<file path="src/rtl/fft_pkg.sv">
// Shared FFT datapath definitions: default sample/twiddle widths and the
// symmetric saturation helpers used by every FFT arithmetic block.
package fft_pkg;

  localparam int DATA_W_DEF = 16;
  localparam int TW_W_DEF   = 16;

  // Largest magnitude representable in a w-bit signed word, as a 64-bit value.
  function automatic logic signed [63:0] sat_max(input int w);
    return (64'sd1 <<< (w - 1)) - 64'sd1;
  endfunction

  // Symmetric floor: the most negative code is deliberately excluded.
  function automatic logic signed [63:0] sat_min(input int w);
    return -sat_max(w);
  endfunction

  function automatic logic signed [63:0] sat_sym(input logic signed [63:0] v,
                                                 input int                 w);
    logic signed [63:0] r;
    r = v;
    if (v > sat_max(w)) begin
      r = sat_max(w);
    end else if (v < sat_min(w)) begin
      r = sat_min(w);
    end
    return r;
  endfunction

  localparam logic signed [DATA_W_DEF-1:0] SAT_MAX = DATA_W_DEF'(sat_max(DATA_W_DEF));
  localparam logic signed [DATA_W_DEF-1:0] SAT_MIN = DATA_W_DEF'(sat_min(DATA_W_DEF));

endpackage

</file>
<file path="src/rtl/sat_round.sv">
// Combinational arithmetic-shift / round / symmetric-saturate cell.
// Define BFLY_ROUND_EN for round-half-up shifts; otherwise shifts truncate (floor).
module sat_round
  import fft_pkg::*;
#(
  parameter int IN_W  = 17,
  parameter int OUT_W = 16,
  parameter int SHIFT = 0
) (
  input  logic signed [IN_W-1:0]  in_i,
  output logic signed [OUT_W-1:0] out_o,
  output logic                    sat_o
);

  localparam int EXT_W = IN_W + 1;  // one guard bit so the rounding bias cannot wrap

  logic signed [EXT_W-1:0] biased;
  logic signed [EXT_W-1:0] shifted;
  logic signed [63:0]      wide;
  logic signed [63:0]      clamped;

  if (SHIFT > 0) begin : g_shift
`ifdef BFLY_ROUND_EN
    localparam logic signed [EXT_W-1:0] HALF = EXT_W'(1) <<< (SHIFT - 1);
    assign biased = EXT_W'(in_i) + HALF;
`else
    assign biased = EXT_W'(in_i);
`endif
    assign shifted = biased >>> SHIFT;
  end else begin : g_pass
    assign biased  = EXT_W'(in_i);
    assign shifted = biased;
  end

  assign wide    = 64'(shifted);
  assign clamped = sat_sym(wide, OUT_W);
  assign out_o   = OUT_W'(clamped);
  assign sat_o   = (clamped != wide);

endmodule

</file>
<file path="src/rtl/butterfly_pipe.sv">
// Three-stage pipelined radix-2 DIF butterfly: ya = xa + xb, yb = (xa - xb) * w,
// stall-all valid/ready handshake, sticky ovf. Macro BFLY_ROUND_EN selects rounding.
module butterfly_pipe
  import fft_pkg::*;
#(
  parameter int DATA_W = DATA_W_DEF,
  parameter int TW_W   = TW_W_DEF
) (
  input  logic                     clk,
  input  logic                     rst_n,
  input  logic                     in_valid,
  output logic                     in_ready,
  input  logic signed [DATA_W-1:0] xa_re,
  input  logic signed [DATA_W-1:0] xa_im,
  input  logic signed [DATA_W-1:0] xb_re,
  input  logic signed [DATA_W-1:0] xb_im,
  input  logic signed [TW_W-1:0]   w_re,
  input  logic signed [TW_W-1:0]   w_im,
  input  logic                     scale,
  output logic                     out_valid,
  input  logic                     out_ready,
  output logic signed [DATA_W-1:0] ya_re,
  output logic signed [DATA_W-1:0] ya_im,
  output logic signed [DATA_W-1:0] yb_re,
  output logic signed [DATA_W-1:0] yb_im,
  output logic                     ovf,
  input  logic                     ovf_clr
);

  localparam int SUM_W  = DATA_W + 1;
  localparam int PROD_W = DATA_W + TW_W;
  localparam int ACC_W  = PROD_W + 1;

  logic adv;

  logic signed [DATA_W-1:0] xa [2];
  logic signed [DATA_W-1:0] xb [2];
  logic signed [SUM_W-1:0]  sum_w [2];
  logic signed [SUM_W-1:0]  diff_w [2];
  logic signed [SUM_W-1:0]  sum_sc [2];
  logic signed [DATA_W-1:0] sum_ns [2];
  logic signed [DATA_W-1:0] diff_sat [2];
  logic signed [DATA_W-1:0] s1_sum_d [2];
  logic [1:0]               sat_sum_ns, sat_sum_sc, sat_diff;
  logic                     s1_sat;

  logic                     s1_valid_q, s1_scale_q;
  logic signed [DATA_W-1:0] s1_sum_q [2];
  logic signed [DATA_W-1:0] s1_diff_q [2];
  logic signed [TW_W-1:0]   s1_w_q [2];

  logic signed [PROD_W-1:0] s2_prod_d [4];
  logic                     s2_valid_q, s2_scale_q;
  logic signed [DATA_W-1:0] s2_sum_q [2];
  logic signed [PROD_W-1:0] s2_prod_q [4];

  logic signed [ACC_W-1:0]  acc [2];
  logic signed [DATA_W-1:0] yb_ns [2];
  logic signed [DATA_W-1:0] yb_sc [2];
  logic signed [DATA_W-1:0] yb_d [2];
  logic [1:0]               sat_yb_ns, sat_yb_sc;
  logic                     s3_sat;

  logic                     out_valid_q;
  logic signed [DATA_W-1:0] ya_q [2];
  logic signed [DATA_W-1:0] yb_q [2];
  logic                     ovf_q, ovf_d, ovf_set;

  // Whole pipe moves together; a held output freezes every stage behind it.
  assign adv      = !out_valid_q || out_ready;
  assign in_ready = adv;

  assign xa[0] = xa_re;
  assign xa[1] = xa_im;
  assign xb[0] = xb_re;
  assign xb[1] = xb_im;

  for (genvar i = 0; i < 2; i++) begin : g_s1
    assign sum_w[i]  = SUM_W'(xa[i]) + SUM_W'(xb[i]);
    assign diff_w[i] = SUM_W'(xa[i]) - SUM_W'(xb[i]);

    sat_round #(.IN_W(SUM_W), .OUT_W(DATA_W), .SHIFT(0)) u_sum_ns (
      .in_i(sum_w[i]), .out_o(sum_ns[i]), .sat_o(sat_sum_ns[i]));
    // Halved sum always fits DATA_W, so it is kept one bit wide and never clamps.
    sat_round #(.IN_W(SUM_W), .OUT_W(SUM_W), .SHIFT(1)) u_sum_sc (
      .in_i(sum_w[i]), .out_o(sum_sc[i]), .sat_o(sat_sum_sc[i]));
    sat_round #(.IN_W(SUM_W), .OUT_W(DATA_W), .SHIFT(0)) u_diff (
      .in_i(diff_w[i]), .out_o(diff_sat[i]), .sat_o(sat_diff[i]));

    assign s1_sum_d[i] = scale ? DATA_W'(sum_sc[i]) : sum_ns[i];
  end

  assign s1_sat = (|sat_diff) | (scale ? (|sat_sum_sc) : (|sat_sum_ns));

  assign s2_prod_d[0] = PROD_W'(s1_diff_q[0]) * PROD_W'(s1_w_q[0]);
  assign s2_prod_d[1] = PROD_W'(s1_diff_q[1]) * PROD_W'(s1_w_q[1]);
  assign s2_prod_d[2] = PROD_W'(s1_diff_q[0]) * PROD_W'(s1_w_q[1]);
  assign s2_prod_d[3] = PROD_W'(s1_diff_q[1]) * PROD_W'(s1_w_q[0]);

  assign acc[0] = ACC_W'(s2_prod_q[0]) - ACC_W'(s2_prod_q[1]);
  assign acc[1] = ACC_W'(s2_prod_q[2]) + ACC_W'(s2_prod_q[3]);

  for (genvar i = 0; i < 2; i++) begin : g_s3
    sat_round #(.IN_W(ACC_W), .OUT_W(DATA_W), .SHIFT(TW_W - 1)) u_yb_ns (
      .in_i(acc[i]), .out_o(yb_ns[i]), .sat_o(sat_yb_ns[i]));
    sat_round #(.IN_W(ACC_W), .OUT_W(DATA_W), .SHIFT(TW_W)) u_yb_sc (
      .in_i(acc[i]), .out_o(yb_sc[i]), .sat_o(sat_yb_sc[i]));

    assign yb_d[i] = s2_scale_q ? yb_sc[i] : yb_ns[i];
  end

  assign s3_sat  = s2_scale_q ? (|sat_yb_sc) : (|sat_yb_ns);
  assign ovf_set = adv && ((in_valid && s1_sat) || (s2_valid_q && s3_sat));

  // NOTE: datapath registers are reset as well as the valids, because the
  // y* outputs must read zero while and after reset is applied.
  always_ff @(posedge clk or negedge rst_n) begin
    if (!rst_n) begin
      s1_valid_q  <= 1'b0;
      s1_scale_q  <= 1'b0;
      s2_valid_q  <= 1'b0;
      s2_scale_q  <= 1'b0;
      out_valid_q <= 1'b0;
      for (int i = 0; i < 2; i++) begin
        s1_sum_q[i]  <= '0;
        s1_diff_q[i] <= '0;
        s1_w_q[i]    <= '0;
        s2_sum_q[i]  <= '0;
        ya_q[i]      <= '0;
        yb_q[i]      <= '0;
      end
      for (int k = 0; k < 4; k++) begin
        s2_prod_q[k] <= '0;
      end
    end else if (adv) begin
      // NOTE: non-blocking assignments so each stage captures the previous
      // stage's pre-edge contents, regardless of statement order.
      s1_valid_q  <= in_valid;
      s1_scale_q  <= scale;
      s1_w_q[0]   <= w_re;
      s1_w_q[1]   <= w_im;
      s2_valid_q  <= s1_valid_q;
      s2_scale_q  <= s1_scale_q;
      out_valid_q <= s2_valid_q;
      for (int i = 0; i < 2; i++) begin
        s1_sum_q[i]  <= s1_sum_d[i];
        s1_diff_q[i] <= diff_sat[i];
        s2_sum_q[i]  <= s1_sum_q[i];
        ya_q[i]      <= s2_sum_q[i];
        yb_q[i]      <= yb_d[i];
      end
      for (int k = 0; k < 4; k++) begin
        s2_prod_q[k] <= s2_prod_d[k];
      end
    end
  end

  always_comb begin
    // NOTE: default assigned first so no path leaves ovf_d unassigned (no latch).
    ovf_d = ovf_q;
    if (ovf_clr) ovf_d = 1'b0;
    if (ovf_set) ovf_d = 1'b1;
  end

  always_ff @(posedge clk or negedge rst_n) begin
    if (!rst_n) ovf_q <= 1'b0;
    else        ovf_q <= ovf_d;
  end

  assign out_valid = out_valid_q;
  assign ya_re     = ya_q[0];
  assign ya_im     = ya_q[1];
  assign yb_re     = yb_q[0];
  assign yb_im     = yb_q[1];
  assign ovf       = ovf_q;

endmodule

</file>
<file path="config.mk">
export PLATFORM = ihp-sg13g2
export DESIGN_NAME = butterfly_pipe
export DESIGN_NICKNAME = d
export VERILOG_FILES = /design/src/rtl/fft_pkg.sv /design/src/rtl/sat_round.sv /design/src/rtl/butterfly_pipe.sv
export SDC_FILE = /design/constraint.sdc
export NUM_CORES = 2
export LEC_CHECK = 0
export BUFFER_PORTS_ARGS = -buffer_cell sg13g2_buf_2
export CAP_MARGIN = 20
export CORE_AREA = 24 24 453 541
export DETAILED_ROUTE_END_ITERATION = 10
export DIE_AREA = 0 0 477 565
export HOLD_SLACK_MARGIN = 0.12
export PLACE_DENSITY = 0.76
export SYNTH_ARGS = -nofsm -noshare
export SYNTH_HDL_FRONTEND = slang
export SYNTH_HIERARCHICAL = 1
export SYNTH_SLANG_ARGS = --single-unit
</file>
<file path="constraint.sdc">
create_clock -name clk -period 5.46 [get_ports clk]
set_input_delay 0.819 -clock clk [delete_from_list [all_inputs] [get_ports clk]]
set_output_delay 0.819 -clock clk [all_outputs]
set_load 0.05 [all_outputs]
</file>
# Word-level counts from Yosys, hierarchy flattened
# Index checks and enable logic that the tools add are counted.
# word_totals
register_bits,326
input_bits,102
output_inout_bits,67
elab_cells,103
# op_classes
add_sub_neg,6
multipliers,4
magnitude_cmp,20
n_eq_ne,10
n_mux,28
bitwise_logic,1
n_reduce_logical,12
# ops
op,count
2-to-1 mux 64 bit,20
inequality test 64 x 17 -> 1 bit,6
multiplier 16 x 16 -> 32 bit,4
inequality test 64 x 16 -> 1 bit,2
inequality test 64 x 18 -> 1 bit,2
greater-than comparator 17 x 16 -> 1 bit (second input constant),6
less-than comparator 17 x 16 -> 1 bit (second input constant),6
2-to-1 mux 16 bit,4
greater-than comparator 18 x 16 -> 1 bit (second input constant),2
less-than comparator 18 x 16 -> 1 bit (second input constant),2
adder 16 x 16 -> 17 bit,2
greater-than comparator 16 x 17 -> 1 bit (second input constant),2
less-than comparator 16 x 17 -> 1 bit (second input constant),2
subtractor 16 x 16 -> 17 bit,2
adder 32 x 32 -> 33 bit,1
subtractor 32 x 32 -> 33 bit,1
OR reduction 2 bit,5
2-to-1 mux 1 bit,4
logical AND 1 bit,3
logical OR 1 bit,2
nonzero test 2 bit,1
logical NOT 1 bit,1
OR 1 bit,1

# Longest topological paths before layout
# logic_depth
word_depth,12
mapped_depth,45
ltp_nobuf,36

# Modules after synthesis
# The synthesis kept the hierarchy.
# modules_own_cells
mod,n_inst,cells_each,area_each_um2,seq_area_each_um2
butterfly_pipe,1,11266,126827.7,15970.3
sat_round (g_s1[0].u_diff ...),6,58,517.1,0.0
sat_round (g_s3[0].u_yb_ns ...),2,64,586.1,0.0
sat_round (g_s1[0].u_sum_sc ...),2,19,137.9,0.0

# Worst setup path before layout
# OpenSTA, ideal clock, no wires.
# synth_path
path_kind,input to register
start,input port xa_re[0]
end,"register ovf_q, in the netlist ovf"
setup_ps,127
arrival_time_ps,4617
required_time_ps,5333
path_slack_ps,716
path_stages,40
n_path_buf,4
cell_sequence,buf_1 a22oi_1 or2_1 buf_1 a21oi_1 a21oi_1 nor2_1 a21oi_1 nor2_1 a21o_1 o21ai_1 nand2_1 a21o_1 buf_1 a21o_1 o21ai_1 a21o_1 o21ai_1 (+4 left out) a21o_1 o21ai_1 a21o_1 o21ai_1 a21o_1 o21ai_1 a21o_1 o21ai_1 nand2b_1 a21o_1 buf_8 xnor2_1 o21ai_1 nor3_1 a21oi_1 or3_1 a22oi_1 o21ai_1
# synth_rtl
element,line_no,source
start: declaration,butterfly_pipe.sv:13,"input logic signed [DATA_W-1:0] xa_re,"
end signal: assignment,butterfly_pipe.sv:167,else ovf_q <= ovf_d;
end: declaration,butterfly_pipe.sv:67,"logic ovf_q, ovf_d, ovf_set;"

==> results.yml <==
sta:
  fanout_violations: 0
  timing.final.crit_share_pct: 93.7
  hold_violations: 0
  finalSetupViolCount: 0
  min_period_ns: 5.12
  finClkSkew_ns: 0.0322
  slew_headroom_pct: 80.8
  slew_viol_final: 0
  fin_setup_tns_ns: 0
  max_freq_mhz: 195
  worst_pin_slew_ns: 0.480
drt:
  drtAntennaViolNets: 0
  wirelength_metal2_um: 149000
  metal3WireLength_um: 126000
  first_pass_iters: 5
  via_count: 76300
  routed_via_density: 6.59
  wl_metal4_um: 38100
  drtIter0Drc: 6575
  drcViolationCount: 0
  wirelength_um: 313000
  wl_per_cell_um: 27.0
die:
  rows: 136
  dieArea_um2: 270000
  fp.dieH_um: 565
  die_w_um: 477
  initial_core_util_pct: 59.1
  io_pins: 169
  fp.coreArea_um2: 220000
  taps: 0
worst_hold_path:
  min_path_type: "reg -> reg"
layout:
  area_delta_synth_final_pct: -0.646
  insertedDiodeCount: 0
  fill_cells: 12700
  layout-drive-gt1-share_pct: 4.19
  stdcell_area_um2: 129000
  nets: 11700
grt:
  antenna_found_initial: 1
  overflow: 0
  grt_pass1_vias: 67400
  grt_pass1_wl_um: 466000
  grt_use_total_pct: 14.3
  grt_max_degree: 9
clocking:
  clock_path_buffers: 3
  ctsHoldBuffers: 0
  cts_sinks: 326
  clk_latency_ns: 0.33
  cts.clk_slew.worst_paths_ns: 0.02
  cts_root_buf: "buf_16"
  htree_levels: 3
  cts_tree: "built"
  cts_made_buffers: 50
yosys:
  syn_inst: 11700
  ys_warn_count: 13
  syn_nets: 11800
  synth_area_per_cell_um2: 11.2
  syn_area_um2: 130000
critical_path:
  required_ns: 5.62
  startpoint_type: "primary input"
  crit_top_cell: "a21oi_1"
  cpPeakStageDelay_ns: 0.21
  cp_top_family: "compound AO/OA/AOI/OAI gates"
  cp_slowest_cell: "a21oi_1"
  worstPathArrival_ns: 5.28
  cp-end-kind: "flop"
  crit_type: "in -> reg"
  path_buf_inv: 3
  path_max_fanout: 8
placed_design:
  portBuffers: 168
  dp_hpwl_um: 266000
  postPlaceCellArea_um2: 126000
  gp_congestion: 0.545
flow_run:
  maxCapViolCount: 0
status:
  status: "finished, final reports clean"
[layout by cell type, fill, tap and decap left out, drive strengths merged]
cell type / n
and4: 21
mux2: 145
tielo: 2
a22oi: 210
or2: 268
nand3: 173
dfrbpq: 326
nor2b: 228
nand2b: 232
o21ai: 1287
a221oi: 106
a21o: 219
and3: 50
or3: 44
nor4: 62
or4: 6
buf: 1344
inv: 377
nand3b: 28
xnor2: 1718
nor2: 814
nor3: 105
xor2: 582
and2: 301
nand2: 1870
nand4: 146
a21oi: 906
[stage by stage]
stage,setup slack (ns),utilization [%],std cells,hold WS [ns]
final,0.343,58.7,11600,0.280
after global routing,-0.0361,58.7,11600,0.287
after CTS,0.0563,58.1,11500,0.262
after detailed placement,0.104,57.0,11400,0.275
after global placement,0.300,57.0,11400,0.271
after floorplan,0.726,-,11700,0.262
[routing by layer]
layer | vias up | global-route usage, % | share of wire, %
Metal4 | 65 | 1.98 | 12
Metal3 | 4323 | 20.7 | 40
Metal5 | - | 0 | 0.16
Metal1 | 37700 | - | -
Metal2 | 34200 | 36.2 | 48
[timing repair]
| action | in CTS | in global routing |
|---|---|---|
| setup endpoints to repair | 0 | 49 |
| gates resized for setup | 0 | 57 |
| hold endpoints to repair | 0 | 0 |
| setup buffers | 0 | 119 |
[worst reg2reg max path, delay by kind of cell, from the launching register on]
family,cells,stage delay (ns)
XOR/XNOR,9,1.48
AO/OA/AOI/OAI,14,1.89
AND/OR/NAND/NOR,4,0.61
flip-flops,1,0.26
buffers and inverters,5,0.75
[state kept, by name, summed over array words and instances, names as in the netlist, 16 cells and up]
name,flops
ya_im,16
yb_im,16
s1_sum_q,32
s1_diff_q,32
ya_re,16
s1_w_q,32
s2_prod_q,128
yb_re,16
s2_sum_q,32
[final timing paths]
path / start / to / slack, ns / depth (start not counted)
worst max-delay path: xb_im[0] / s1_diff_q[7] / 0.34 / 36
worst min-delay path: yb_re[7] / yb_re[7] / 0.28 / 2
worst max register to register: s1_diff_q[18] / s2_prod_q[62] / 0.34 / 32
worst min register to register: yb_re[7] / yb_re[7] / 0.28 / 2
max in group asynchronous: rst_n / s1_w_q[9] / 3.25 / 5
min in group asynchronous: rst_n / s1_w_q[2] / 0.88 / 1
[cell type report]
class | count | area, um2 | share of cell area (%)
Multi-Input combinational cell | 9521 | 98400 | 76.1
Sequential cell | 326 | 16000 | 12.4
Timing Repair Buffer | 1287 | 10300 | 7.94
Clock buffer | 57 | 2590 | 2.00
Inverter | 376 | 2050 | 1.59
Tie cell | 2 | 14.5 | 0.0112
Clock inverter | 1 | 7.26 | 0.00561
Power is left out: the tool's default activity adds up to more than one toggle a clock period on the data nets, which glitch-free logic cannot reach.
